This run uses the ASAP7 PDK with modified .lib files. The gates' delay, capacitance and power values were changed, so the results differ from those of the original ASAP7. The other PDK files (.lef, .gds, wire RC) are unchanged.

==> config.mk <==
export PLATFORM = asap7
export DESIGN_NAME = mem_access_stage_flat
export DESIGN_NICKNAME = d
export VERILOG_FILES = /design/src/rtl/mem_access_stage_if.sv /design/src/rtl/mem_access_stage.sv /design/src/flat_wrapper.sv
export SDC_FILE = /design/constraint.sdc
export NUM_CORES = 1
export LEC_CHECK = 0
export BC_NLDM_LIB_FILES = /design/modified/asap7sc7p5t_AO_RVT_FF_nldm_211120.lib /design/modified/asap7sc7p5t_INVBUF_RVT_FF_nldm_220122.lib /design/modified/asap7sc7p5t_OA_RVT_FF_nldm_211120.lib /design/modified/asap7sc7p5t_SIMPLE_RVT_FF_nldm_211120.lib /design/modified/asap7sc7p5t_SEQ_RVT_FF_nldm_220123.lib
export BUFFER_PORTS_ARGS = -buffer_cell BUFx2_ASAP7_75t_R
export CAP_MARGIN = 20
export CORE_MARGIN = 2
export CORE_UTILIZATION = 45
export CORNER = BC
export CTS_BUF_LIST = BUFx8_ASAP7_75t_R
export DETAILED_ROUTE_END_ITERATION = 10
export MAX_ROUTING_LAYER = M5
export PLACE_DENSITY = 0.76
export SLEW_MARGIN = 25
export SYNTH_ARGS = -nofsm -noshare
export SYNTH_HDL_FRONTEND = slang
export SYNTH_SLANG_ARGS = --single-unit
==> constraint.sdc <==
# times in ps, capacitances in fF
create_clock -name clk -period 1210 [get_ports clk]
set_input_delay 0 -clock clk [delete_from_list [all_inputs] [get_ports clk]]
set_output_delay 0 -clock clk [all_outputs]
set_load 5 [all_outputs]
==> src/rtl/mem_access_stage_if.sv <==
// rtl/mem_access_stage_if.sv - execute, memory and writeback signals of the memory-access stage
interface mem_access_stage_if;
    logic        ex_valid;
    logic        ex_ready;
    logic [3:0]  ex_mem_op;
    logic [31:0] ex_addr;
    logic [31:0] ex_store_data;
    logic [31:0] ex_alu_result;
    logic [4:0]  ex_rd;
    logic        ex_wb_en;
    logic        mem_req;
    logic        mem_wr;
    logic [31:0] mem_addr;
    logic [7:0]  mem_dout;
    logic [7:0]  mem_din;
    logic        mem_gnt;
    logic        wb_en;
    logic [4:0]  wb_addr;
    logic [31:0] wb_data;

    // The stage itself
    modport slave (
        input  ex_valid, ex_mem_op, ex_addr, ex_store_data, ex_alu_result, ex_rd, ex_wb_en,
        input  mem_din, mem_gnt,
        output ex_ready, mem_req, mem_wr, mem_addr, mem_dout, wb_en, wb_addr, wb_data
    );

    // Execute stage, memory and register file around it
    modport master (
        output ex_valid, ex_mem_op, ex_addr, ex_store_data, ex_alu_result, ex_rd, ex_wb_en,
        output mem_din, mem_gnt,
        input  ex_ready, mem_req, mem_wr, mem_addr, mem_dout, wb_en, wb_addr, wb_data
    );
endinterface

==> src/rtl/mem_access_stage.sv <==
// rtl/mem_access_stage.sv - memory-access stage: ALU pass-through or byte-serial RISC-V load/store
module mem_access_stage (
    input  logic              clk,
    input  logic              rst,
    mem_access_stage_if.slave bus
);
    typedef enum logic [1:0] {IDLE, ACCESS, WAIT_LAST} state_t;

    state_t      state_q;
    logic [3:0]  op_q;
    logic [31:0] addr_q;
    logic [31:0] sdata_q;
    logic [4:0]  rd_q;
    logic        wben_q;
    logic [2:0]  k_q;
    logic [31:0] buf_q;
    logic        pend_q;
    logic [1:0]  pend_idx_q;
    logic        mem_req_q;
    logic        mem_wr_q;
    logic [31:0] mem_addr_q;
    logic [7:0]  mem_dout_q;
    logic        wb_en_q;
    logic [4:0]  wb_addr_q;
    logic [31:0] wb_data_q;

    logic [2:0]  k_d;
    logic        last_d;
    logic [31:0] load_word_d;
    logic [31:0] ext_d;

    function automatic logic is_mem(input logic [3:0] op);
        return (op >= 4'd1) && (op <= 4'd8);
    endfunction

    function automatic logic is_store(input logic [3:0] op);
        return (op >= 4'd6) && (op <= 4'd8);
    endfunction

    function automatic logic [2:0] byte_cnt(input logic [3:0] op);
        case (op)
            4'd1, 4'd4, 4'd6: return 3'd1;
            4'd2, 4'd5, 4'd7: return 3'd2;
            default:          return 3'd4;
        endcase
    endfunction

    function automatic logic [7:0] byte_sel(input logic [31:0] w, input logic [1:0] i);
        return w[{i, 3'b000} +: 8];
    endfunction

    // The byte granted last cycle is merged in here so WAIT_LAST can write back without an extra cycle
    always_comb begin
        k_d         = k_q + 3'd1;
        last_d      = (k_d == byte_cnt(op_q));
        load_word_d = buf_q;
        if (pend_q) begin
            load_word_d[{pend_idx_q, 3'b000} +: 8] = bus.mem_din;
        end
        case (op_q)
            4'd1:    ext_d = {{24{load_word_d[7]}}, load_word_d[7:0]};
            4'd2:    ext_d = {{16{load_word_d[15]}}, load_word_d[15:0]};
            4'd4:    ext_d = {24'b0, load_word_d[7:0]};
            4'd5:    ext_d = {16'b0, load_word_d[15:0]};
            default: ext_d = load_word_d;
        endcase
    end

    always_ff @(posedge clk or posedge rst) begin
        if (rst) begin
            state_q    <= IDLE;
            op_q       <= '0;
            addr_q     <= '0;
            sdata_q    <= '0;
            rd_q       <= '0;
            wben_q     <= 1'b0;
            k_q        <= '0;
            buf_q      <= '0;
            pend_q     <= 1'b0;
            pend_idx_q <= '0;
            mem_req_q  <= 1'b0;
            mem_wr_q   <= 1'b0;
            mem_addr_q <= '0;
            mem_dout_q <= '0;
            wb_en_q    <= 1'b0;
            wb_addr_q  <= '0;
            wb_data_q  <= '0;
        end else begin
            wb_en_q <= 1'b0;
            pend_q  <= 1'b0;
            if (pend_q) begin
                buf_q <= load_word_d;
            end
            case (state_q)
                IDLE: begin
                    if (bus.ex_valid) begin
                        op_q    <= bus.ex_mem_op;
                        addr_q  <= bus.ex_addr;
                        sdata_q <= bus.ex_store_data;
                        rd_q    <= bus.ex_rd;
                        wben_q  <= bus.ex_wb_en;
                        if (is_mem(bus.ex_mem_op)) begin
                            state_q    <= ACCESS;
                            k_q        <= '0;
                            mem_req_q  <= 1'b1;
                            mem_wr_q   <= is_store(bus.ex_mem_op);
                            mem_addr_q <= bus.ex_addr;
                            mem_dout_q <= bus.ex_store_data[7:0];
                        end else begin
                            wb_en_q   <= bus.ex_wb_en;
                            wb_addr_q <= bus.ex_rd;
                            wb_data_q <= bus.ex_alu_result;
                        end
                    end
                end
                ACCESS: begin
                    if (bus.mem_gnt) begin
                        k_q        <= k_d;
                        pend_q     <= ~mem_wr_q;
                        pend_idx_q <= k_q[1:0];
                        if (last_d) begin
                            mem_req_q <= 1'b0;
                            mem_wr_q  <= 1'b0;
                            state_q   <= mem_wr_q ? IDLE : WAIT_LAST;
                        end else begin
                            mem_addr_q <= addr_q + {29'b0, k_d};
                            mem_dout_q <= byte_sel(sdata_q, k_d[1:0]);
                        end
                    end
                end
                WAIT_LAST: begin
                    wb_en_q   <= wben_q;
                    wb_addr_q <= rd_q;
                    wb_data_q <= ext_d;
                    state_q   <= IDLE;
                end
                default: state_q <= IDLE;
            endcase
        end
    end

    assign bus.ex_ready = (state_q == IDLE) && !rst;
    assign bus.mem_req  = mem_req_q;
    assign bus.mem_wr   = mem_wr_q;
    assign bus.mem_addr = mem_addr_q;
    assign bus.mem_dout = mem_dout_q;
    assign bus.wb_en    = wb_en_q;
    assign bus.wb_addr  = wb_addr_q;
    assign bus.wb_data  = wb_data_q;
endmodule

==> src/flat_wrapper.sv <==
// flat-port wrapper written by rule: the top's interface ports become plain ports
module mem_access_stage_flat 
  (clk, rst, bus_ex_valid, bus_ex_mem_op, bus_ex_addr, bus_ex_store_data, bus_ex_alu_result, bus_ex_rd, bus_ex_wb_en, bus_mem_din, bus_mem_gnt, bus_ex_ready, bus_mem_req, bus_mem_wr, bus_mem_addr, bus_mem_dout, bus_wb_en, bus_wb_addr, bus_wb_data);
  mem_access_stage_if bus_i ();
  input  logic clk;
  input  logic rst;
  input wire logic [$bits(bus_i.ex_valid)-1:0] bus_ex_valid;
  input wire logic [$bits(bus_i.ex_mem_op)-1:0] bus_ex_mem_op;
  input wire logic [$bits(bus_i.ex_addr)-1:0] bus_ex_addr;
  input wire logic [$bits(bus_i.ex_store_data)-1:0] bus_ex_store_data;
  input wire logic [$bits(bus_i.ex_alu_result)-1:0] bus_ex_alu_result;
  input wire logic [$bits(bus_i.ex_rd)-1:0] bus_ex_rd;
  input wire logic [$bits(bus_i.ex_wb_en)-1:0] bus_ex_wb_en;
  input wire logic [$bits(bus_i.mem_din)-1:0] bus_mem_din;
  input wire logic [$bits(bus_i.mem_gnt)-1:0] bus_mem_gnt;
  output wire logic [$bits(bus_i.ex_ready)-1:0] bus_ex_ready;
  output wire logic [$bits(bus_i.mem_req)-1:0] bus_mem_req;
  output wire logic [$bits(bus_i.mem_wr)-1:0] bus_mem_wr;
  output wire logic [$bits(bus_i.mem_addr)-1:0] bus_mem_addr;
  output wire logic [$bits(bus_i.mem_dout)-1:0] bus_mem_dout;
  output wire logic [$bits(bus_i.wb_en)-1:0] bus_wb_en;
  output wire logic [$bits(bus_i.wb_addr)-1:0] bus_wb_addr;
  output wire logic [$bits(bus_i.wb_data)-1:0] bus_wb_data;
  assign bus_i.ex_valid = bus_ex_valid;
  assign bus_i.ex_mem_op = bus_ex_mem_op;
  assign bus_i.ex_addr = bus_ex_addr;
  assign bus_i.ex_store_data = bus_ex_store_data;
  assign bus_i.ex_alu_result = bus_ex_alu_result;
  assign bus_i.ex_rd = bus_ex_rd;
  assign bus_i.ex_wb_en = bus_ex_wb_en;
  assign bus_i.mem_din = bus_mem_din;
  assign bus_i.mem_gnt = bus_mem_gnt;
  assign bus_ex_ready = bus_i.ex_ready;
  assign bus_mem_req = bus_i.mem_req;
  assign bus_mem_wr = bus_i.mem_wr;
  assign bus_mem_addr = bus_i.mem_addr;
  assign bus_mem_dout = bus_i.mem_dout;
  assign bus_wb_en = bus_i.wb_en;
  assign bus_wb_addr = bus_i.wb_addr;
  assign bus_wb_data = bus_i.wb_data;
  mem_access_stage u_core (.clk(clk), .rst(rst), .bus(bus_i));
endmodule
==> asap7_excerpts/config.mk <==
# Excerpt of asap7/config.mk
# The design's config.mk overrides what is set with ?=.
export DONT_USE_CELLS          = *x1p*_ASAP7* *xp*_ASAP7*
export DONT_USE_CELLS          += SDF* ICG*
export IO_PLACER_H             ?= M4
export IO_PLACER_V             ?= M5
export PLACE_DENSITY ?= 0.60
export MIN_ROUTING_LAYER       ?= M2
export MIN_CLK_ROUTING_LAYER   ?= M4
export MAX_ROUTING_LAYER       ?= M7
==> asap7_excerpts/tech.lef <==
# Excerpt of asap7/lef/asap7_tech_1x_201209.lef
LAYER M2
  TYPE ROUTING ;
  DIRECTION HORIZONTAL ;
  WIDTH 0.018 ;
  PITCH 0.045 0.036 ;
END M2
LAYER M3
  TYPE ROUTING ;
  DIRECTION VERTICAL ;
  PITCH 0.036 ;
  WIDTH 0.018 ;
END M3
LAYER M4
  TYPE ROUTING ;
  DIRECTION HORIZONTAL ;
  PITCH 0.048 ;
  WIDTH 0.024 ;
END M4
LAYER M5
  TYPE ROUTING ;
  DIRECTION VERTICAL ;
  PITCH 0.048 ;
  WIDTH 0.024 ;
END M5
LAYER M6
  TYPE ROUTING ;
  DIRECTION HORIZONTAL ;
  PITCH 0.064 ;
  WIDTH 0.032 ;
END M6
LAYER M7
  TYPE ROUTING ;
  DIRECTION VERTICAL ;
  PITCH 0.064 ;
  WIDTH 0.032 ;
  TYPE ROUTING ;
  DIRECTION VERTICAL ;
END M7
# Excerpt of asap7/lef/asap7sc7p5t_28_R_1x_220121a.lef
SITE asap7sc7p5t
  CLASS CORE ;
  SIZE 0.054 BY 0.270 ;
END asap7sc7p5t
==> asap7_excerpts/setRC.tcl <==
# Excerpt of asap7/setRC.tcl
# Resistance in kohm and capacitance in fF, per um of wire. Final timing uses extracted values instead.
set_layer_rc -layer M2 -resistance 4.62311E-02 -capacitance 1.84542E-01
set_layer_rc -layer M3 -resistance 3.63251E-02 -capacitance 1.53955E-01
set_layer_rc -layer M4 -resistance 2.03083E-02 -capacitance 1.89434E-01
set_layer_rc -layer M5 -resistance 1.93005E-02 -capacitance 1.71593E-01
set_layer_rc -layer M6 -resistance 1.18619E-02 -capacitance 1.76146E-01
set_layer_rc -layer M7 -resistance 1.25311E-02 -capacitance 1.47030E-01
set_wire_rc -signal -resistance 3.23151E-02 -capacitance 1.73323E-01
set_wire_rc -clock -resistance 5.13971E-02 -capacitance 1.44549E-01
==> asap7_excerpts/modified/cells.lib <==
/* modified .lib (not the original values) */
/* Excerpt of the modified library that the flow read. It holds, for a selection of cell families,
   the type with the most instances after synthesis (run 1). Some cells of the worst setup path
   after layout (run 1) are included. Delay tables are given for some arcs of that path, cut to the
   rows and columns near its slews and loads. Where several tables fit an arc's edges, the slowest
   sets its delay; tables that set no delay on this path are left out. Further tables are examples,
   with their first few index points only. All files have the units and conditions of the first.
   Everything else is left out. */
/* /design/modified/asap7sc7p5t_AO_RVT_FF_nldm_211120.lib (modified) */
library (asap7sc7p5t_AO_RVT_FF_nldm_211120) {
  delay_model : table_lookup;
  capacitive_load_unit (1,ff);
  leakage_power_unit : "1pW";
  time_unit : "1ps";
  voltage_unit : "1V";
  nom_voltage : 0.77;
  lu_table_template (delay_template_7x7_x1) {
    variable_1 : input_net_transition;
    variable_2 : total_output_net_capacitance;
  }
  cell (AO21x1_ASAP7_75t_R) {
    area : 0.08748;
    leakage_power () {
      value : 182.894;
    }
    pin (Y) {
      direction : output;
      function : "(A1 * A2) + (B)";
    }
    pin (A1) {
      direction : input;
      capacitance : 0.607608;
      rise_capacitance : 0.607608;
      fall_capacitance : 0.599365;
    }
    pin (A2) {
      direction : input;
      capacitance : 0.62149;
      rise_capacitance : 0.62149;
      fall_capacitance : 0.621321;
    }
    pin (B) {
      direction : input;
      capacitance : 0.621774;
      rise_capacitance : 0.614282;
      fall_capacitance : 0.621774;
    }
  }
  cell (AOI21x1_ASAP7_75t_R) {
    area : 0.11664;
    pin (Y) {
      direction : output;
      function : "(!A1 * !B) + (!A2 * !B)";
      timing () {
        related_pin : "B";
        timing_sense : negative_unate;
        timing_type : combinational;
        when : "(A1 * !A2)";
        cell_rise (delay_template_7x7_x1) {
          index_1 ("10, 20");
          index_2 ("0.36, 0.72");
          values ( \
            "6.68152, 7.50701", \
            "8.39703, 9.49877" \
          );
        }
      }
    }
    pin (A1) {
      direction : input;
      capacitance : 1.21499;
      rise_capacitance : 1.19881;
      fall_capacitance : 1.21499;
    }
    pin (A2) {
      direction : input;
      capacitance : 1.06797;
      rise_capacitance : 1.06706;
      fall_capacitance : 1.06797;
    }
    pin (B) {
      direction : input;
      capacitance : 1.21679;
      rise_capacitance : 1.21679;
      fall_capacitance : 1.21435;
    }
  }
  cell (AOI221x1_ASAP7_75t_R) {
    area : 0.20412;
    pin (Y) {
      direction : output;
      function : "(!A1 * !B1 * !C) + (!A1 * !B2 * !C) + (!A2 * !B1 * !C) + (!A2 * !B2 * !C)";
      timing () {
        related_pin : "C";
        timing_sense : negative_unate;
        timing_type : combinational;
        when : "(A1 * !A2 * B1 * !B2)";
        cell_fall (delay_template_7x7_x1) {
          index_1 ("10, 20");
          index_2 ("23.04, 46.08");
          values ( \
            "72.5769, 138.923", \
            "75.1646, 141.417" \
          );
        }
      }
    }
    pin (A1) {
      direction : input;
      capacitance : 0.95615;
      rise_capacitance : 0.93943;
      fall_capacitance : 0.95615;
    }
    pin (A2) {
      direction : input;
      capacitance : 0.911115;
      rise_capacitance : 0.901334;
      fall_capacitance : 0.911115;
    }
    pin (B1) {
      direction : input;
      capacitance : 0.958497;
      rise_capacitance : 0.94322;
      fall_capacitance : 0.958497;
    }
    pin (B2) {
      direction : input;
      capacitance : 0.918454;
      rise_capacitance : 0.909389;
      fall_capacitance : 0.918454;
    }
    pin (C) {
      direction : input;
      capacitance : 0.934274;
      rise_capacitance : 0.934274;
      fall_capacitance : 0.933123;
    }
  }
}
/* /design/modified/asap7sc7p5t_INVBUF_RVT_FF_nldm_220122.lib (modified) */
library (asap7sc7p5t_INVBUF_RVT_FF_nldm_211120) {
  lu_table_template (delay_template_7x7_x1) {
    variable_1 : input_net_transition;
    variable_2 : total_output_net_capacitance;
  }
  cell (BUFx2_ASAP7_75t_R) {
    area : 0.0729;
    leakage_power () {
      value : 185.264;
    }
    pin (Y) {
      direction : output;
      function : "A";
      timing () {
        related_pin : "A";
        timing_sense : positive_unate;
        timing_type : combinational;
        cell_rise (delay_template_7x7_x1) {
          index_1 ("5, 10, 20");
          index_2 ("1.44, 2.88");
          values ( \
            "13.3463, 15.7516", \
            "14.95, 17.3492", \
            "17.792, 20.1762" \
          );
        }
      }
    }
    pin (A) {
      direction : input;
      capacitance : 0.542419;
      rise_capacitance : 0.542419;
      fall_capacitance : 0.542104;
    }
  }
  cell (INVx1_ASAP7_75t_R) {
    area : 0.04374;
    leakage_power () {
      value : 65.5586;
    }
    pin (Y) {
      direction : output;
      function : "!A";
      timing () {
        related_pin : "A";
        timing_sense : negative_unate;
        timing_type : combinational;
        cell_rise (delay_template_7x7_x1) {
          index_1 ("80, 160");
          index_2 ("2.88, 5.76, 11.52");
          values ( \
            "28.2838, 40.3792, 58.4996", \
            "38.2775, 54.7816, 78.9849" \
          );
        }
      }
    }
    pin (A) {
      direction : input;
      capacitance : 0.820459;
      rise_capacitance : 0.820414;
      fall_capacitance : 0.820459;
    }
  }
}
/* /design/modified/asap7sc7p5t_OA_RVT_FF_nldm_211120.lib (modified) */
library (asap7sc7p5t_OA_RVT_FF_nldm_211120) {
  lu_table_template (delay_template_7x7_x1) {
    variable_1 : input_net_transition;
    variable_2 : total_output_net_capacitance;
  }
  power_lut_template (power_template_7x7_x1) {
    variable_1 : input_transition_time;
    variable_2 : total_output_net_capacitance;
  }
  cell (OA211x2_ASAP7_75t_R) {
    area : 0.11664;
    pin (Y) {
      direction : output;
      function : "(A1 * B * C) + (A2 * B * C)";
      timing () {
        related_pin : "C";
        timing_sense : positive_unate;
        timing_type : combinational;
        when : "(A1 * A2 * B)";
        cell_fall (delay_template_7x7_x1) {
          index_1 ("80, 160, 320");
          index_2 ("1.44, 2.88, 5.76");
          values ( \
            "51.105, 54.2167, 59.0118", \
            "68.6112, 72.0345, 77.2663", \
            "94.7547, 98.6063, 104.514" \
          );
        }
      }
    }
    pin (A1) {
      direction : input;
      capacitance : 0.459991;
      rise_capacitance : 0.456143;
      fall_capacitance : 0.459991;
    }
    pin (A2) {
      direction : input;
      capacitance : 0.484856;
      rise_capacitance : 0.484557;
      fall_capacitance : 0.484856;
    }
    pin (B) {
      direction : input;
      capacitance : 0.371464;
      rise_capacitance : 0.371464;
      fall_capacitance : 0.365747;
    }
    pin (C) {
      direction : input;
      capacitance : 0.380172;
      rise_capacitance : 0.380172;
      fall_capacitance : 0.373271;
    }
  }
  cell (OA21x2_ASAP7_75t_R) {
    area : 0.10206;
    leakage_power () {
      value : 188.245;
    }
    pin (Y) {
      direction : output;
      function : "(A1 * B) + (A2 * B)";
      timing () {
        related_pin : "A1";
        timing_sense : positive_unate;
        timing_type : combinational;
        cell_rise (delay_template_7x7_x1) {
          index_1 ("80, 160, 320");
          index_2 ("1.44, 2.88, 5.76, 11.52");
          values ( \
            "29.7245, 32.3504, 36.7253, 44.8101", \
            "36.7667, 39.6099, 44.1351, 52.1451", \
            "45.6464, 48.9037, 53.8097, 61.9531" \
          );
        }
      }
      internal_power () {
        related_pin : "B";
        when : "(!A1 * A2)";
        rise_power (power_template_7x7_x1) {
          index_1 ("5, 10, 20");
          index_2 ("1.44, 2.88");
          values ( \
            "0.19899, 0.208199", \
            "0.193583, 0.202181", \
            "0.189224, 0.195377" \
          );
        }
      }
    }
    pin (A1) {
      direction : input;
      capacitance : 0.525603;
      rise_capacitance : 0.518602;
      fall_capacitance : 0.525603;
    }
    pin (A2) {
      direction : input;
      capacitance : 0.551216;
      rise_capacitance : 0.551216;
      fall_capacitance : 0.551158;
    }
    pin (B) {
      direction : input;
      capacitance : 0.540873;
      rise_capacitance : 0.540873;
      fall_capacitance : 0.534864;
    }
  }
}
/* /design/modified/asap7sc7p5t_SIMPLE_RVT_FF_nldm_211120.lib (modified) */
library (asap7sc7p5t_SIMPLE_RVT_FF_nldm_250407) {
  lu_table_template (delay_template_7x7) {
    variable_1 : input_net_transition;
    variable_2 : total_output_net_capacitance;
  }
  power_lut_template (power_template_7x7) {
    variable_1 : input_transition_time;
    variable_2 : total_output_net_capacitance;
  }
  cell (AND3x1_ASAP7_75t_R) {
    area : 0.08748;
    cell_leakage_power : 69.6409;
    leakage_power () {
      value : 69.6409;
    }
    pin (Y) {
      direction : output;
      function : "(A * B * C)";
      timing () {
        related_pin : "A";
        timing_sense : positive_unate;
        timing_type : combinational;
        cell_rise (delay_template_7x7) {
          index_1 ("5, 10, 20");
          index_2 ("0.72, 1.44, 2.88");
          values ( \
            "20.8447, 24.2325, 30.0174", \
            "22.5065, 25.8755, 31.6514", \
            "25.8006, 29.1872, 34.9813" \
          );
        }
      }
    }
    pin (A) {
      direction : input;
      capacitance : 0.692521;
      rise_capacitance : 0.691567;
      fall_capacitance : 0.692521;
    }
    pin (B) {
      direction : input;
      capacitance : 0.649194;
      rise_capacitance : 0.649194;
      fall_capacitance : 0.637353;
    }
    pin (C) {
      direction : input;
      capacitance : 0.684142;
      rise_capacitance : 0.684142;
      fall_capacitance : 0.671487;
    }
  }
  cell (FAx1_ASAP7_75t_R) {
    area : 0.20412;
    cell_leakage_power : 235.597;
    leakage_power () {
      value : 235.597;
    }
    pin (CON) {
      direction : output;
      function : "(!A * !B) + (!A * !CI) + (!B * !CI)";
      timing () {
        related_pin : "A";
        timing_sense : negative_unate;
        timing_type : combinational;
        cell_rise (delay_template_7x7) {
          index_1 ("5, 10");
          index_2 ("0.72, 1.44");
          values ( \
            "18.8218, 23.8868", \
            "20.6365, 25.7186" \
          );
        }
      }
    }
    pin (SN) {
      direction : output;
      function : "(A * B * !CI) + (A * !B * CI) + (!A * B * CI) + (!A * !B * !CI)";
    }
    pin (A) {
      direction : input;
      capacitance : 2.32934;
      rise_capacitance : 2.32934;
      fall_capacitance : 2.3272;
    }
    pin (B) {
      direction : input;
      capacitance : 2.55586;
      rise_capacitance : 2.55213;
      fall_capacitance : 2.55586;
    }
    pin (CI) {
      direction : input;
      capacitance : 1.88247;
      rise_capacitance : 1.87991;
      fall_capacitance : 1.88247;
    }
  }
  cell (NAND2x1_ASAP7_75t_R) {
    area : 0.08748;
    cell_leakage_power : 81.0553;
    leakage_power () {
      value : 81.0553;
    }
    pin (Y) {
      direction : output;
      function : "(!A) + (!B)";
      timing () {
        related_pin : "A";
        timing_sense : negative_unate;
        timing_type : combinational;
        cell_rise (delay_template_7x7) {
          index_1 ("5, 10");
          index_2 ("0.72, 1.44");
          values ( \
            "6.2815, 7.90333", \
            "7.60912, 9.24064" \
          );
        }
      }
      internal_power () {
        related_pin : "B";
        rise_power (power_template_7x7) {
          index_1 ("5, 10");
          index_2 ("0.72, 1.44");
          values ( \
            "0.214963, 0.235024", \
            "0.196059, 0.213464" \
          );
        }
      }
    }
    pin (A) {
      direction : input;
      capacitance : 0.981872;
      rise_capacitance : 0.981872;
      fall_capacitance : 0.951232;
    }
    pin (B) {
      direction : input;
      capacitance : 0.9833;
      rise_capacitance : 0.981835;
      fall_capacitance : 0.9833;
    }
  }
  cell (NOR2x1_ASAP7_75t_R) {
    area : 0.08748;
    cell_leakage_power : 52.2951;
    leakage_power () {
      value : 52.2951;
    }
    pin (Y) {
      direction : output;
      function : "(!A * !B)";
      timing () {
        related_pin : "A";
        timing_sense : negative_unate;
        timing_type : combinational;
        cell_rise (delay_template_7x7) {
          index_1 ("5, 10, 20");
          index_2 ("0.72, 1.44, 2.88");
          values ( \
            "6.31528, 8.07355, 11.5125", \
            "7.44964, 9.26403, 12.7202", \
            "8.91106, 11.0743, 14.9147" \
          );
        }
      }
    }
    pin (A) {
      direction : input;
      capacitance : 1.1657;
      rise_capacitance : 1.12644;
      fall_capacitance : 1.1657;
    }
    pin (B) {
      direction : input;
      capacitance : 1.18148;
      rise_capacitance : 1.18148;
      fall_capacitance : 1.17939;
    }
  }
  cell (OR2x2_ASAP7_75t_R) {
    area : 0.08748;
    cell_leakage_power : 243.502;
    leakage_power () {
      value : 243.502;
    }
    pin (Y) {
      direction : output;
      function : "(A) + (B)";
    }
    pin (A) {
      direction : input;
      capacitance : 0.694684;
      rise_capacitance : 0.679428;
      fall_capacitance : 0.694684;
    }
    pin (B) {
      direction : input;
      capacitance : 0.692171;
      rise_capacitance : 0.692171;
      fall_capacitance : 0.69148;
    }
  }
  cell (OR3x4_ASAP7_75t_R) {
    area : 0.13122;
    pin (Y) {
      direction : output;
      function : "(A) + (B) + (C)";
      timing () {
        related_pin : "B";
        timing_sense : positive_unate;
        timing_type : combinational;
        cell_rise (delay_template_7x7) {
          index_1 ("40, 80, 160");
          index_2 ("46.08, 92.16");
          values ( \
            "68.3188, 106.44", \
            "75.9912, 114.142", \
            "85.541, 123.689" \
          );
        }
      }
    }
    pin (A) {
      direction : input;
      capacitance : 0.791881;
      rise_capacitance : 0.791881;
      fall_capacitance : 0.790777;
    }
    pin (B) {
      direction : input;
      capacitance : 0.742105;
      rise_capacitance : 0.727612;
      fall_capacitance : 0.742105;
    }
    pin (C) {
      direction : input;
      capacitance : 0.777152;
      rise_capacitance : 0.761895;
      fall_capacitance : 0.777152;
    }
  }
  cell (TIEHIx1_ASAP7_75t_R) {
    area : 0.04374;
    cell_leakage_power : 1.21078;
    leakage_power () {
      value : 1.21078;
    }
    pin (H) {
      direction : output;
      function : "1";
    }
  }
  cell (XNOR2x2_ASAP7_75t_R) {
    area : 0.16038;
    cell_leakage_power : 304.099;
    leakage_power () {
      value : 304.099;
    }
    pin (Y) {
      direction : output;
      function : "(A * B) + (!A * !B)";
      timing () {
        related_pin : "A";
        timing_sense : non_unate;
        timing_type : combinational;
        cell_rise (delay_template_7x7) {
          index_1 ("5, 10");
          index_2 ("1.44, 2.88, 5.76");
          values ( \
            "16.5882, 18.4022, 21.6588", \
            "17.5126, 19.3308, 22.5842" \
          );
        }
      }
    }
    pin (A) {
      direction : input;
      capacitance : 1.33116;
      rise_capacitance : 1.32327;
      fall_capacitance : 1.33116;
    }
    pin (B) {
      direction : input;
      capacitance : 1.24764;
      rise_capacitance : 1.24764;
      fall_capacitance : 1.12941;
    }
  }
}
/* /design/modified/asap7sc7p5t_SEQ_RVT_FF_nldm_220123.lib (modified) */
library (asap7sc7p5t_SEQ_RVT_FF_nldm_220123) {
  lu_table_template (delay_template_7x7) {
    variable_1 : input_net_transition;
    variable_2 : total_output_net_capacitance;
  }
  power_lut_template (passive_power_template_7x1) {
    variable_1 : input_transition_time;
  }
  cell (DFFASRHQNx1_ASAP7_75t_R) {
    area : 0.37908;
    leakage_power () {
      value : 209.738;
    }
    pin (QN) {
      direction : output;
      function : "IQN";
      timing () {
        related_pin : "CLK";
        timing_sense : non_unate;
        timing_type : rising_edge;
        cell_fall (delay_template_7x7) {
          index_1 ("5, 10, 20, 40");
          index_2 ("11.52, 23.04");
          values ( \
            "84.1531, 116.6", \
            "85.9483, 118.368", \
            "89.2271, 121.64", \
            "94.0884, 126.541" \
          );
        }
      }
    }
    pin (CLK) {
      direction : input;
      capacitance : 0.493089;
      rise_capacitance : 0.493089;
      fall_capacitance : 0.492899;
      internal_power () {
        when : "(!D * !RESETN * !SETN * !QN)";
        rise_power (passive_power_template_7x1) {
          index_1 ("5, 10");
          values ( \
            "0.2676, 0.263728" \
          );
        }
      }
    }
    pin (D) {
      direction : input;
      capacitance : 0.61096;
      rise_capacitance : 0.61096;
      fall_capacitance : 0.608101;
    }
    pin (RESETN) {
      direction : input;
      capacitance : 0.786851;
      rise_capacitance : 0.786851;
      fall_capacitance : 0.784297;
    }
    pin (SETN) {
      direction : input;
      capacitance : 1.14117;
      rise_capacitance : 1.13887;
      fall_capacitance : 1.14117;
    }
    ff (IQN,IQNN) {
      clear : "!SETN";
      clocked_on : "CLK";
      next_state : "!D";
      preset : "!RESETN";
    }
  }
}
The following results are with the modified .lib, not the original.
## Word level (Yosys, flattened, before mapping)

Index checks and enable logic that the tools add are counted.

- Add/subtract/negate cells: 3
- Order comparisons: 3
- Equality and inequality tests: 15
- Shift operators: 3
- Muxes and demuxes: 43
- Bitwise logic cells: 1
- Reductions and logical operators: 16

Operators with widths:

| operator | number |
|---|---|
| $mux 32 | 7 |
| $pmux 32 s2 | 2 |
| $pmux 32 s4 | 1 |
| $add 32x3->32 | 1 |
| $bwmux 32 | 1 |
| $mux 8 | 4 |
| $shift 8x7->32 const A | 1 |
| $shiftx 32x6->8 | 1 |
| $shiftx 8x7->32 | 1 |
| $eq 4x3->1 const B | 4 |
| $pmux 8 s2 | 1 |
| $pmux 3 s2 | 2 |
| $mux 1 | 10 |
| $mux 2 | 5 |
| $mux 5 | 2 |
| $pmux 5 s2 | 1 |
| $reduce_and 5->1 | 2 |
| $mux 3 | 3 |
| $ne 2x2->1 const B | 4 |
| $reduce_and 4->1 | 2 |
| $neg 5->7 | 1 |
| $pmux 1 s2 | 3 |
| $reduce_or 3->1 | 2 |
| $eq 4x1->1 const B | 1 |
| other kinds (17) | 22 |

- Register bits: 194
- Bits of input ports: 118
- Output and inout bits: 81
- Logic and storage cells: 101

## Longest topological paths before layout

Gate-level depths: netlist (run 1).

- Word-level depth: 7
- Gate-level depth with buffers: 13

## Worst setup path after synthesis (run 1)

No wires, ideal clock.

- Path type: input to output
- Start point: in rst
- End point: out bus_ex_ready
- Data arrival time: 480.0 ps
- Data required time: 1210.0 ps
- Slack: 730.0 ps
- Stages on the path: 2
- Cells stage by stage: INVx1 > AND3x1

- Cells in the longest elaborated chain, start to end: 2

RTL lines:

| what | line | source |
|---|---|---|
| start: declaration | flat_wrapper.sv:6 | `input logic rst;` |
| $logic_not 1->1 (no line) | n/a |  |
| $logic_and 1x1->1 | mem_access_stage.sv:142 | `assign bus.ex_ready = (state_q == IDLE) && !rst;` |
| end: declaration | flat_wrapper.sv:16 | `output wire logic [$bits(bus_i.ex_ready)-1:0] bus_ex_ready;` |

No other way between the ends.

## Final worst setup path (run 1)

- Start point: reg u_core.state_q[0]
- End point: reg u_core.mem_addr_q[25] (netlist: u_core.bus.mem_addr[25])

- Cells in the longest elaborated chain, start to end: 3
- Elaborated cells between the ends (all ways): 9

RTL lines:

| what | line | source |
|---|---|---|
| start: declaration | mem_access_stage.sv:9 | `state_t state_q;` |
| start signal: assignment | mem_access_stage.sv:124 | `state_q <= mem_wr_q ? IDLE : WAIT_LAST;` |
| $eq 2x1->1 or $logic_not 2->1 (tied branches) | mem_access_stage.sv:94 | `case (state_q)` |
| $ne 2x2->1 (no line), or another cell as far along | n/a |  |
| $reduce_and 5->1 (no line) | n/a |  |
| end signal: assignment | mem_access_stage.sv:107 | `mem_addr_q <= bus.ex_addr;` |
| end signal: assignment | mem_access_stage.sv:126 | `mem_addr_q <= addr_q + {29'b0, k_d};` |
| end: declaration | mem_access_stage.sv:21 | `logic [31:0] mem_addr_q;` |

Several ways; a longest one is shown, not always the timed one.
A chain may end at the register's enable or synchronous reset.

## Use of the excerpt's cells after synthesis (run 1)

Instances and area:

| library cell | number | total area (um^2) |
|---|---|---|
| DFFASRHQNx1 | 194 | 73.542 |
| INVx1 | 140 | 6.124 |
| NAND2x1 | 128 | 11.197 |
| OA21x2 | 109 | 11.125 |
| AO21x1 | 83 | 7.261 |
| BUFx2 | 64 | 4.666 |
| OA211x2 | 50 | 5.832 |
| OR2x2 | 34 | 2.974 |
| NOR2x1 | 29 | 2.537 |
| AND3x1 | 25 | 2.187 |
| AOI21x1 | 21 | 2.449 |
| XNOR2x2 | 17 | 2.726 |
| FAx1 | 2 | 0.408 |
| AOI221x1 | 1 | 0.204 |
| TIEHIx1 | 1 | 0.044 |
| types not in the excerpt (27) | 167 | 20.295 |
| all cells | 1065 | 153.571 |

## Slew, load and delay along the final worst setup path (run 1)

With extracted wires. A load is pins plus wire; the timer also models wire resistance, so a delay can differ from the table's value at that load.

- Path type: register to register
- Launch clock arrival: 53.3 ps

Arc by arc:

| library cell | pins | edges | input wire delay (ps) | input slew (ps) | load capacitance (fF) | cell delay (ps) | arrival at the output (ps) |
|---|---|---|---|---|---|---|---|
| DFFASRHQNx1 | CLK to QN | rise to fall | 0.0 | 19.2 | 20.19 | 111.3 | 164.6 |
| INVx1 | A to Y | fall to rise | 2.2 | 135.5 | 5.64 | 49.5 | 216.3 |
| OR3x4 | B to Y | rise to rise | 0.4 | 62.9 | 49.11 | 69.0 | 285.7 |
| OA21x2 | A1 to Y | rise to rise | 4.6 | 107.1 | 4.22 | 36.6 | 326.9 |
| AOI221x1 | C to Y | rise to fall | 0.7 | 19.2 | 24.15 | 75.1 | 402.7 |
| OA211x2 | C to Y | fall to fall | 8.6 | 198.7 | 1.27 | 74.5 | 485.8 |
| AOI21x1 | B to Y | fall to rise | 0.1 | 16.0 | 0.69 | 8.6 | 494.5 |

- Data arrival time: 494.6 ps
- Data required time: 1245.0 ps
- Slack: 750.5 ps

The following results are with the modified .lib, not the original.
==> results.txt, run 1 <==
Across the run, the number of max-cap violations was 0. The count of final hold-check violations came to 0. Along the worst path, the maximum fanout reaches 53. The iteration count of the initial detailed-routing pass came out at 6. Once detailed placement completed, the half-perimeter wirelength came to 2650 µm.

The required time at the endpoint of the critical path is 1245 ps. STA classifies the critical path startpoint as a flop. Across the routed clock network, the largest skew measured is 5.57 ps.

The async set-or-reset flop fraction in the synthesized netlist is 1.00. The start point of the worst min-delay path is bus_ex_addr[13]. The global-route wire length before repair is 6130 µm. The global-route usage over all layers is 0.122. The number of global-route vias before repair came out at 11800. The register bit count reported by yosys came out at 194. The kind of end point of the critical path is a flop. The summed instance area of the synthesized netlist is 154 µm². The net switching power of the design is 623 µW. The initial utilization of the core area, before any placement, comes to 0.461. The via density per instance is 6.69. The sequential share of the synthesized area came out at 0.479. After filler insertion, the fill cell instance count of the layout stands at 1549. The post-layout minimum cycle time is 460 ps. Setup repair after global routing left no endpoint under its margin. The I/O pin count is 199. The reg2reg setup slack is 750 ps. The wire length the detailed router placed on M2 came out at 1400 µm. The worst-skew pair later-pin latency is 54 ps. The maximum single-stage delay on the critical path is 111 ps. The flow ran to the end, and the final reports show no timing, DRC or antenna violations. The buffer depth of the longest clock path is 2. TritonCTS created 17 clock buffers.

The standard cell core area came out at 333 µm². Of the total power, combinational logic draws 0.550. The peak ir drop on the vdd network came out at 0.00255 V.

The total leakage power came out at 0.176 µW. Setup violations remaining at the end of the flow were counted as 0. The number of pins with negative max-slew slack in the final report is 0.

The row count is 67. The share of power burned in the clock network came out at 0.118. The count of input and output buffers came out at 198. The area enclosed by the die boundary came out at 505 µm². The power per cell area came out at 6420 mW/mm². The path with the worst hold slack has its endpoint at u_core.addr_q[13]$_DFFE_PP0P_. The clock tree from TritonCTS is built. The first routing iteration left 445 violations.

The placed instance count came out at 1522. The sum of negative setup slack is 0 ps. The depth of the CTS H-tree came out at 4. Power comes to 1350 µW.

Detailed routing inserted a total of 13100 vias. Each instance of the synthesized netlist takes up on average 0.144 µm². The path type of the worst min-delay path is in -> reg. The cell count after synthesis is 1065. The length in cells of the worst reg-to-reg path is 6. The startpoint identified for the worst register-to-register timing path is u_core.state_q[0]$_DFFE_PP0P_.

The wire length on M3 is 2110 µm. Of the total power, the share spent switching nets is 0.462. The portion of total power attributed to sequential cells came out at 0.332. The remaining antenna violation count is 0. The CTS sink count came out at 194. The last weighted congestion value of the routability-driven placer is 0.638. The area growth from synthesis to layout is 36.7%. The signal on the critical path passes through INVx1 > OR3x4 > OA21x2 > AOI221x1 > OA211x2 > AOI21x1. The worst hold slack after final layout is 2.25 ps. Summed over all layers, the routed wires come to 4130 µm. Timing would allow up to 2.18 GHz.

The wire length on M4 is 487 µm. The maximum number of pins on one net before global-route repair came out at 82. The total internal power is 726 µW. The worst path arrival time came out at 495 ps. The fraction of final layout cells with drive strength greater than 1 is 0.494. The type of the worst setup path is reg -> reg. The net count of the finished layout is 1934.

The endpoint identified for the worst register-to-register timing path is u_core.bus.mem_addr[25]$_DFFE_PP0P_. The diode insertion count for antenna repair is 0. The residual DRC count is 0.

The x dimension of the die came out at 22.5 µm. The tightest slew margin relative to the limit came out at 0.369. The slew at the pin closest to its max-slew limit came out at 202 ps. The total congestion overflow came out at 0.

Along the worst hold path, the cell count comes to 5. The library cell used as clock root buffer is BUFx8_ASAP7_75t_R. The netlist uses 42 different library cells. The vertical die dimension is 22.5 µm.

The finished layout holds 1961 standard cells, fillers aside. Clock-pin slew was measured on the worst setup and hold paths at 19 ps. The synthesis warning total is 1. The highest-delay cell along the critical path is DFFASRHQNx1_ASAP7_75t_R. The final cycle utilization of the critical path came out at 0.380. The number of gates resized after CTS came out at 0. The detail-routed net length per standard cell came out at 2.11 µm.

The most frequently used flop master after synthesis is DFFASRHQNx1_ASAP7_75t_R.
-- worst max-delay path by stage --
| stage | from | endpoint | slack, ps | depth (start not counted) |
|---|---|---|---|---|
| floorplan | rst | bus_ex_ready | 730 | 2 |
| global placement | u_core.state_q[0]$_DFFE_PP0P_ | u_core.bus.mem_addr[23]$_DFFE_PP0P_ | 772 | 6 |
| detailed placement | u_core.state_q[0]$_DFFE_PP0P_ | u_core.bus.mem_addr[25]$_DFFE_PP0P_ | 763 | 6 |
| CTS | u_core.state_q[0]$_DFFE_PP0P_ | u_core.bus.mem_addr[8]$_DFFE_PP0P_ | 756 | 6 |
| global route | u_core.state_q[0]$_DFFE_PP0P_ | u_core.bus.mem_addr[23]$_DFFE_PP0P_ | 736 | 6 |
| finish | u_core.state_q[0]$_DFFE_PP0P_ | u_core.bus.mem_addr[25]$_DFFE_PP0P_ | 750 | 6 |
-- worst max-delay path, delay by kind of cell (launching register included) --
family / cells / cell delay [ps]
and+or+nand+nor: 1 / 69
AOI/OAI and AO/OA: 4 / 195
DFF: 1 / 111
buffers and inverters: 1 / 49
-- layer usage --
layer	track usage	part of all wire	vias up
M1	-	-	4879
M2	0.209	0.34	7137
M3	0.191	0.51	977
M4	0.0306	0.12	118
M5	0.0245	0.032	0
M6	-	0	0
M7	-	0	-
-- cells by family (layout without fill, tap and decap cells) --
kind of cell,after synthesis,after routing,synth area share
AO/OA/AOI/OAI,341,341,0.249
XOR/XNOR,21,21,0.0220
adder cells (fa/ha/maj),2,2,0.00266
buffers and inverters,214,783,0.0767
flip-flops,194,194,0.479
other,1,194,0.000285
AND/OR/NAND/NOR,292,292,0.170
-- final cells by class --
| class | instances | area (µm²) | area share |
|---|---|---|---|
| tie | 194 | 8.49 | 0.0404 |
| clock buffer | 19 | 3.32 | 0.0158 |
| clock inverter | 13 | 1.43 | 0.00681 |
| timing repair buffer | 610 | 44.8 | 0.213 |
| inverter | 141 | 6.21 | 0.0296 |
| tap | 134 | 3.91 | 0.0186 |
| sequential | 194 | 73.5 | 0.350 |
| multi-input combinational | 656 | 68.2 | 0.325 |
-- registers in the layout, summed over array words and instances, names as in the netlist --
signal               flops
u_core.buf_q            32
u_core.bus.mem_wr        1
u_core.op_q              4
u_core.bus.wb_en         1
u_core.sdata_q          32
u_core.state_q           2
u_core.pend_idx_q        2
u_core.k_q               3
u_core.bus.mem_dout      8
u_core.bus.mem_req       1
u_core.bus.wb_addr       5
u_core.bus.mem_addr     32
u_core.rd_q              5
u_core.bus.wb_data      32
u_core.pend_q            1
u_core.wben_q            1
u_core.addr_q           32
-- synthesized netlist by cell type, types with 3 or more instances --
master / number / area (µm²)
DFFASRHQNx1_ASAP7_75t_R: 194 / 73.5
INVx1_ASAP7_75t_R: 140 / 6.12
NAND2x1_ASAP7_75t_R: 128 / 11.2
OA21x2_ASAP7_75t_R: 109 / 11.1
AO21x1_ASAP7_75t_R: 83 / 7.26
BUFx2_ASAP7_75t_R: 64 / 4.67
OA211x2_ASAP7_75t_R: 50 / 5.83
OR2x2_ASAP7_75t_R: 34 / 2.97
NOR2x1_ASAP7_75t_R: 29 / 2.54
OAI21x1_ASAP7_75t_R: 27 / 3.15
AND3x1_ASAP7_75t_R: 25 / 2.19
OR3x1_ASAP7_75t_R: 25 / 2.19
AND2x2_ASAP7_75t_R: 23 / 2.01
AO221x1_ASAP7_75t_R: 21 / 3.06
AOI21x1_ASAP7_75t_R: 21 / 2.45
OR4x1_ASAP7_75t_R: 17 / 1.74
XNOR2x2_ASAP7_75t_R: 17 / 2.73
OA31x2_ASAP7_75t_R: 8 / 1.75
OA222x2_ASAP7_75t_R: 7 / 1.22
BUFx3_ASAP7_75t_R: 6 / 0.525
OR5x1_ASAP7_75t_R: 4 / 0.467
OA22x2_ASAP7_75t_R: 3 / 0.437
XOR2x2_ASAP7_75t_R: 3 / 0.481
-- repair_timing --
action / 4_1_cts / 5_1_grt
hold buffers: 312 / 94
setup buffers: 0 / 0
endpoints found under the hold margin: 254 / 83
-- stage by stage --
step | util | setup slack, ps | cell area, µm²
5_1_grt | 0.630 | 736 | 210
6_report | 0.630 | 750 | 210
4_1_cts | 0.609 | 756 | 203
2_1_floorplan | - | 730 | 162
3_3_place_gp | 0.526 | 772 | 175
3_5_place_dp | 0.526 | 763 | 175
-- power by group through the flow --
stage / Combinational [µW] / Sequential, µW / Clock [µW]
finish: 742 / 448 / 159
global route: 775 / 454 / 168
CTS: 728 / 446 / 160
detailed placement: 672 / 450 / 0
global placement: 664 / 449 / 0
floorplan: 599 / 418 / 0
-- cells in the final DEF (no fill, tap or decap), types with 8 or more instances in the layout --
cell                     instances
AND2x2_ASAP7_75t_R              23
AND3x1_ASAP7_75t_R              25
AO21x1_ASAP7_75t_R              83
AO221x1_ASAP7_75t_R             21
AOI21x1_ASAP7_75t_R             21
BUFx2_ASAP7_75t_R              604
BUFx8_ASAP7_75t_R               19
DFFASRHQNx1_ASAP7_75t_R        194
INVx1_ASAP7_75t_R              139
NAND2x1_ASAP7_75t_R            128
NOR2x1_ASAP7_75t_R              29
OA211x2_ASAP7_75t_R             50
OA21x2_ASAP7_75t_R             109
OA31x2_ASAP7_75t_R               8
OAI21x1_ASAP7_75t_R             27
OR2x2_ASAP7_75t_R               34
OR3x1_ASAP7_75t_R               24
OR4x1_ASAP7_75t_R               17
TIEHIx1_ASAP7_75t_R            194
XNOR2x2_ASAP7_75t_R             17
Power figures use the tool's default switching activity.
==> run 2: changes to the inputs <==
--- a/config.mk
+++ b/config.mk
@@ -14,7 +14,7 @@
 export CTS_BUF_LIST = BUFx8_ASAP7_75t_R
 export DETAILED_ROUTE_END_ITERATION = 10
 export MAX_ROUTING_LAYER = M5
-export PLACE_DENSITY = 0.76
+export PLACE_DENSITY = 0.79
 export SLEW_MARGIN = 25
 export SYNTH_ARGS = -nofsm -noshare
 export SYNTH_HDL_FRONTEND = slang
==> constraint.sdc (replaced) <==
# times in ps, capacitances in fF
create_clock -name clk -period 370 [get_ports clk]
set_input_delay 0 -clock clk [delete_from_list [all_inputs] [get_ports clk]]
set_output_delay 0 -clock clk [all_outputs]
set_load 5 [all_outputs]
The following results are with the modified .lib, not the original.
==> run 2 against run 1 <==
Net effect:
- sequential power rose to 3.2 times the previous value
- critical path type unchanged
- largest power group unchanged
- clock power rose to 3.2 times the previous value
- global-route usage rose by 0.14 points
- critical endpoint is now u_core.bus.mem_addr[17]$_DFFE_PP0P_
- sequential share of layout area fell by 0.23 points
- largest cell class unchanged
==> results.txt, run 2 (synthesized netlist as in run 1, its figures left out) <==
The flow ran to the end, and the final reports show no timing, DRC or antenna violations. STA classifies the critical path startpoint as a flop. The diode insertion count for antenna repair came to 0 (unchanged). The total leakage power is 0.180 µW (+1.9%). The row count is 67 (unchanged). The number of pins with negative max-slew slack in the final report is 0 (unchanged).

The fraction of the core area covered by cells at the end of the flow came out at 0.634 (+0.00425). The worst-skew pair later-pin latency was 53 ps (about the same). The wire length on M4 came out at 522 µm (+7.2%).

The maximum fanout along the worst path was 5 (-91%). The final critical-path setup slack is 8.27 ps (-742 ps). The total of max-cap violations was 0 (unchanged). The slew at the pin closest to its max-slew limit was 167 ps (-34.7 ps). The overall routed net length came out at 4230 µm (+2.5%). The vias after detailed routing came out at 13400 (+1.9%).

The worst setup timing slack at the placement stage came out at 14.8 ps (-748 ps). The CTS buffer count came out at 17 (unchanged). The post-layout instance count excluding filler cells was 1976 (+0.76%). TritonCTS built the clock tree. The initial core utilization came out at 0.461 (unchanged). The maximum clock frequency was 2.76 GHz (+27%). The CTS sink count is 194 (unchanged). The number of global-route vias before repair came out at 12000 (+1.8%).

The count of endpoints failing setup in the final report is 0 (unchanged). The critical path in this run is classified as reg -> reg. The I/O pin count came to 199 (unchanged). The iteration-0 DRC count of the detailed router is 305 (-31%). The top cell types in the final layout, fill and taps aside, are 604 x BUFx2_ASAP7_75t_R, 194 x DFFASRHQNx1_ASAP7_75t_R, 194 x TIEHIx1_ASAP7_75t_R, 140 x INVx1_ASAP7_75t_R, 128 x NAND2x1_ASAP7_75t_R. The vertical die dimension is 22.5 µm (unchanged).

The maximum clock skew at final layout came out at 4.77 ps (-0.800 ps). The final layout net count is 1949 (+0.78%). The placed instance count came out at 1537 (+0.99%). The last weighted congestion value of the routability-driven placer came out at 0.632 (-1.0%). The post-place instance area came out at 177 µm² (+0.89%). The count of final hold-check violations came out at 0 (unchanged). The post-layout minimum cycle time was 362 ps (-97.8 ps).

The cts-stage hold buffer count is 315 (+0.96%). The maximum number of pins on one net before global-route repair is 133 (+62%). The depth of the CTS H-tree came out at 4 (unchanged).

The peak ir drop on the vdd network came out at 0.00620 V (+140%). The wire length the detailed router placed on M2 came out at 1410 µm (+0.86%). The buffer depth of the longest clock path came out at 2 (unchanged).

The standard cell core area came out at 333 µm² (unchanged). The wire length on M3 is 2130 µm (+1.2%). The iteration count of the initial detailed-routing pass was 4 (-2).

The area enclosed by the die boundary came to 505 µm² (unchanged). The tightest slew margin relative to the limit is 0.477 (+0.108). The required time at the endpoint of the critical path was 407 ps (-838 ps). The path type of the worst min-delay path is in -> reg. The final standard cell area without fillers is 211 µm² (+0.67%).

The x dimension of the die came out at 22.5 µm (unchanged). The leading cell type in the layout, fill and taps excluded is BUFx2_ASAP7_75t_R. Traced cell by cell, the critical path runs through XNOR2x2 > FAx1 > INVx1 > FAx1 > INVx1 > OR4x1 > BUFx6f > OR4x1 > XNOR2x2 > OA211x2 > AOI21x1.

The fraction of final layout cells with drive strength greater than 1 is 0.498 (+0.00358). The remaining antenna violation count came out at 0 (unchanged). The maximum single-stage delay on the critical path came out at 62 ps (-49 ps). The final cycle utilization of the critical path is 0.978 (+0.598). The area growth from synthesis to layout is 37.6%. The register clock-pin slew on the reported worst setup and hold paths is 18 ps (about the same).

The number of gates resized after CTS came out at 0 (unchanged). The largest individual stage delay along the critical path comes from the cell DFFASRHQNx1_ASAP7_75t_R. The count of input and output buffers was 198 (unchanged).

The worst path arrival time is 399 ps (-96 ps). The detail-routed net length per standard cell is 2.14 µm (+1.7%). In this run the clock root is driven by a BUFx8_ASAP7_75t_R. The global-route usage over all layers came out at 0.123 (+0.00137).

The total congestion overflow came out at 0 (unchanged). The global-route wire length before repair was 6260 µm (+2.1%). The residual DRC count is 0 (unchanged). The detailed placer's ending HPWL came out at 2710 µm (+2.4%). The power per cell area came out at 21000 mW/mm² (+230%). The worst setup path is captured at a flop. The via density per instance is 6.76 (+1.1%). The total design power came out at 4440 µW (+230%). The post-CTS setup buffer count came out at 0 (unchanged).
==> run 2: cell count changes in the layout (fill, tap and decap cells not counted), moves of 2 or more <==
cell                delta
INVx5_ASAP7_75t_R      +3
BUFx6f_ASAP7_75t_R     +4
INVx6_ASAP7_75t_R      -2
BUFx3_ASAP7_75t_R     +11
==> run 2: critical path, delay by kind of cell, from the launching register on <==
family / cells / cell delay, ps
fa+ha+maj: 2 / 63
buf+inv: 3 / 58
compound gates: 2 / 30
flops: 1 / 62
simple gates: 2 / 89
xor+xnor: 2 / 41
==> run 2: area by class of cell <==
type	instances	area, µm²
Fill cell	1500	122
Sequential cell	194	73.5
Multi-Input combinational cell	656	68.2
Timing Repair Buffer	625	46.3
Tie cell	194	8.49
Inverter	141	6.23
Tap cell	134	3.91
Clock buffer	18	3.15
Clock inverter	14	1.46
==> run 2: per-layer routing <==
layer,GRT usage,part of all wire,up-vias
M1,-,-,4908
M2,0.209,0.33,7233
M3,0.193,0.50,1072
M4,0.0297,0.12,147
M5,0.0287,0.039,0
M6,-,0,0
M7,-,0,-
==> run 2: final timing paths <==
check | from | to | slack, ps | cells after the start
worst min-delay path | bus_ex_addr[26] | u_core.addr_q[26]$_DFFE_PP0P_ | 1 | 5
worst min register to register | u_core.buf_q[23]$_DFFE_PP0P_ | u_core.buf_q[23]$_DFFE_PP0P_ | 41 | 1
worst max register to register | u_core.k_q[0]$_DFFE_PP0P_ | u_core.bus.mem_addr[17]$_DFFE_PP0P_ | 8 | 11
min in group asynchronous | rst | u_core.bus.wb_data[9]$_DFFE_PP0P_ | 8 | 6
max in group asynchronous | rst | u_core.bus.mem_req$_DFFE_PP0P_ | 297 | 6
worst max-delay path | u_core.k_q[0]$_DFFE_PP0P_ | u_core.bus.mem_addr[17]$_DFFE_PP0P_ | 8 | 11
==> run 2: metrics by stage <==
step           hold WS, ps  TNS (ps)
2_1_floorplan       0.0218         0
6_report              1.26         0
5_1_grt              -1.60     -2.30
3_5_place_dp          15.1         0
4_1_cts              -27.5         0
3_3_place_gp          14.8         0
==> run 2: power by group <==
group / switching [µW] / internal, µW
registers: 329 / 1090
logic: 1410 / 1090
clock network: 323 / 192
==> run 3: changes to the inputs <==
--- a/config.mk
+++ b/config.mk
@@ -14,7 +14,7 @@
 export CTS_BUF_LIST = BUFx8_ASAP7_75t_R
 export DETAILED_ROUTE_END_ITERATION = 10
 export MAX_ROUTING_LAYER = M5
-export PLACE_DENSITY = 0.79
+export PLACE_DENSITY = 0.76
 export SLEW_MARGIN = 25
 export SYNTH_ARGS = -nofsm -noshare
 export SYNTH_HDL_FRONTEND = slang
==> constraint.sdc (replaced) <==
# times in ps, capacitances in fF
create_clock -name clk -period 350 [get_ports clk]
set_input_delay 0 -clock clk [delete_from_list [all_inputs] [get_ports clk]]
set_output_delay 0 -clock clk [all_outputs]
set_load 5 [all_outputs]
The following results are with the modified .lib, not the original.
==> run 3 against run 2 <==
Net effect:
- wire length fell by 2.6%
- setup slack worse by 4.2 ps
- count of clock-buffer cells in the layout down 1
- global-route usage down 0.13 points
- highest routed layer unchanged
- sequential share of layout area decreased by 0.15 points
- fmax up 4.6%
- first-iteration DRC count grew 30%
- combinational power up 7%
- sequential power is 5% higher
- clock power is 3% higher
- utilization increased by 0.27 points
==> results.txt, run 3 (synthesized netlist as in run 1, its figures left out) <==
The vias after detailed routing is 13200 (-1.3%). The detail-routed net length per standard cell is 2.08 µm (-2.9%). The depth of the CTS H-tree was 4 (unchanged).

The library cell used most frequently in the layout, excluding fill and tap cells, is BUFx2_ASAP7_75t_R. In this design, the largest share of critical-path delay is due to simple AND/OR/NAND/NOR gates. The iteration-0 DRC count of the detailed router came out at 396 (+30%). The maximum number of pins on one net before global-route repair came out at 133 (unchanged). The total leakage power came out at 0.182 µW (+1.3%). The relative area change from synthesis to final layout is 38.2%. The final layout net count came out at 1956 (+0.36%).

The kind of end point of the critical path is a flop. The worst path arrival time is 380 ps (-19 ps). The clock tree from TritonCTS is built. The filler cell count is 1564 (+4.3%). The residual DRC count came out at 0 (unchanged).

The initial core utilization is 0.461 (unchanged). The count of buffer and inverter cells on the critical path was 3 (unchanged). The total stage count of the critical path came out at 11 (unchanged).

The row count came out at 67 (unchanged). The number of pins with negative max-slew slack in the final report came out at 0 (unchanged). The iteration count of the initial detailed-routing pass came out at 4 (unchanged). The peak ir drop on the vdd network is 0.00633 V (+2.2%). The maximum clock skew at final layout came out at 5.00 ps (+0.231 ps).

The post-place instance area came out at 177 µm² (+0.17%). The overall routed net length came out at 4120 µm (-2.6%). The standard cell core area is 333 µm² (unchanged). The CTS buffer count is 17 (unchanged). The slew at the pin closest to its max-slew limit came out at 202 ps (+34.5 ps). The largest individual stage delay along the critical path comes from the cell DFFASRHQNx1_ASAP7_75t_R. Setup repair after global routing could not meet its margin everywhere. The net switching power of the design came out at 2160 µW (+4.8%). The switching share of power is 0.461 (-0.00325). The reg2reg setup slack came out at 4 ps (-4 ps).

The count of input and output buffers was 198 (unchanged). The maximum single-stage delay on the critical path came out at 64 ps (+2 ps). In this run the most critical hold path is launched from bus_ex_store_data[24]. The power per cell area came to 22100 mW/mm² (+5.1%). The length in cells of the worst reg-to-reg path came out at 11 (unchanged).

The tightest slew margin relative to the limit is 0.369 (-0.108). The worst setup path is launched from a flop. The fraction of final layout cells with drive strength greater than 1 came out at 0.499 (+0.00136). The number of global-route vias before repair is 11900 (-1.0%).

The final cycle utilization of the critical path is 0.988 (+0.0107). The library cells used most frequently in the layout, excluding fill and tap cells, are 605 x BUFx2_ASAP7_75t_R, 194 x DFFASRHQNx1_ASAP7_75t_R, 194 x TIEHIx1_ASAP7_75t_R, 141 x INVx1_ASAP7_75t_R, 128 x NAND2x1_ASAP7_75t_R. The share of power burned in the clock network came out at 0.113 (-0.003). The x dimension of the die came out at 22.5 µm (unchanged).

The maximum clock frequency came out at 2.89 GHz (+4.6%). The flow ran to the end, and the final reports show no timing, DRC or antenna violations. The last weighted congestion value of the routability-driven placer is 0.626 (-1.0%). The area enclosed by the die boundary is 505 µm² (unchanged). The required time at the endpoint of the critical path came out at 384 ps (-23 ps).

The global-route usage over all layers is 0.122 (-0.00130). The tree is rooted in a BUFx8_ASAP7_75t_R. The CTS sink count came to 194 (unchanged). The remaining antenna violation count was 0 (unchanged). The worst register-to-register path ends at u_core.bus.mem_addr[31]$_DFFE_PP0P_.

The count of final hold-check violations came out at 0 (unchanged). The beginning of the worst register-to-register path is u_core.k_q[0]$_DFFE_PP0P_. The total internal power came out at 2530 µW (+6.2%). The diode insertion count for antenna repair was 0 (unchanged). The post-layout minimum cycle time is 346 ps (-15.8 ps). The register clock-pin slew on the reported worst setup and hold paths came to 17 ps (-2 ps). The maximum fanout along the worst path came out at 4 (-1). The worst hold path terminates at u_core.sdata_q[24]$_DFFE_PP0P_. The total design power came to 4690 µW (+5.6%). The total congestion overflow came to 0 (unchanged). The worst hold slack after final layout is 2.61 ps (+1.35 ps). The portion of total power attributed to sequential cells is 0.318 (-0.003). The worst-skew pair later-pin latency came to 52 ps (about the same). The via density per instance came out at 6.65 (-1.6%). The share of total power in combinational logic came out at 0.569 (+0.006). The worst hold path belongs to the class in -> reg. The detailed placer's ending HPWL came out at 2670 µm (-1.6%). The buffer depth of the longest clock path came out at 2 (unchanged). The count of cells along the worst hold path is 5 (unchanged). The final standard cell area without fillers is 212 µm² (+0.43%). The total of max-cap violations is 0 (unchanged).

The count of endpoints failing setup in the final report came out at 0 (unchanged). The vertical die dimension is 22.5 µm (unchanged). By startpoint and endpoint, the worst setup path is classified as reg -> reg. The I/O pin count is 199 (unchanged). The startpoint of the worst setup timing path is u_core.k_q[0]$_DFFE_PP0P_. Walking the worst path, the cells encountered are XNOR2x2 > FAx1 > INVx1 > FAx1 > INVx1 > OR4x1 > BUFx3 > OR4x1 > XNOR2x2 > OA211x2 > AOI21x1.

The global-route wire length before repair is 6150 µm (-1.8%).
run 3: timing repair:
item | in CTS | in global routing
gates resized for setup | 1 | 1
hold buffers | 315 | 92
setup buffers | 2 | 1
hold endpoints to repair | 252 | 76
pin swaps | 2 | 5
setup endpoints to repair | 4 | 6
run 3: routing by layer:
| layer | vias to the layer above | routed length (µm) | track usage |
|---|---|---|---|
| M5 | 0 | 145 | 0.0225 |
| M4 | 126 | 531 | 0.0303 |
| M7 | - | 0 | - |
| M1 | 4923 | - | - |
| M2 | 7080 | 1370 | 0.209 |
| M3 | 1063 | 2070 | 0.193 |
| M6 | 0 | 0 | - |
run 3: stage by stage:
stage	utilization	TNS (ps)	setup slack, ps	cells
detailed placement	0.532	0	0.866	1539
global route	0.637	-20.3	-6.63	1983
floorplan	-	-24.3	-14.7	1258
CTS	0.615	0	0.340	1888
global placement	0.532	0	3.54	1539
finish	0.637	0	4.08	1983
run 3: how the worst max path moves through the flow:
stage,end
floorplan,u_core.bus.mem_addr[25]$_DFFE_PP0P_
global placement,u_core.bus.mem_addr[23]$_DFFE_PP0P_
detailed placement,u_core.bus.mem_addr[31]$_DFFE_PP0P_
CTS,u_core.bus.mem_addr[19]$_DFFE_PP0P_
global route,u_core.bus.mem_addr[23]$_DFFE_PP0P_
finish,u_core.bus.mem_addr[31]$_DFFE_PP0P_
run 3: power groups by stage:
stage	sequential (µW)	combinational (µW)	clock, µW
6_report	1490	2670	529
5_1_grt	1510	2790	556
3_5_place_dp	1500	2400	0
4_1_cts	1490	2610	534
3_3_place_gp	1500	2380	0
2_1_floorplan	1440	2080	0
run 3: area by class of cell:
| cell class | instances | area (µm²) | share of cell area |
|---|---|---|---|
| Sequential cell | 194 | 73.5 | 0.346 |
| Multi-Input combinational cell | 656 | 68.2 | 0.322 |
| Timing Repair Buffer | 632 | 47.3 | 0.223 |
| Tie cell | 194 | 8.49 | 0.0400 |
| Inverter | 141 | 6.23 | 0.0293 |
| Tap cell | 134 | 3.91 | 0.0184 |
| Clock buffer | 17 | 2.97 | 0.0140 |
| Clock inverter | 15 | 1.53 | 0.00721 |
run 3: tightest hold or removal path: stages:
cell	delay, ps
BUFx2_ASAP7_75t_R	11
BUFx2_ASAP7_75t_R	13
BUFx2_ASAP7_75t_R	14
OR2x2_ASAP7_75t_R	19
OA21x2_ASAP7_75t_R	12
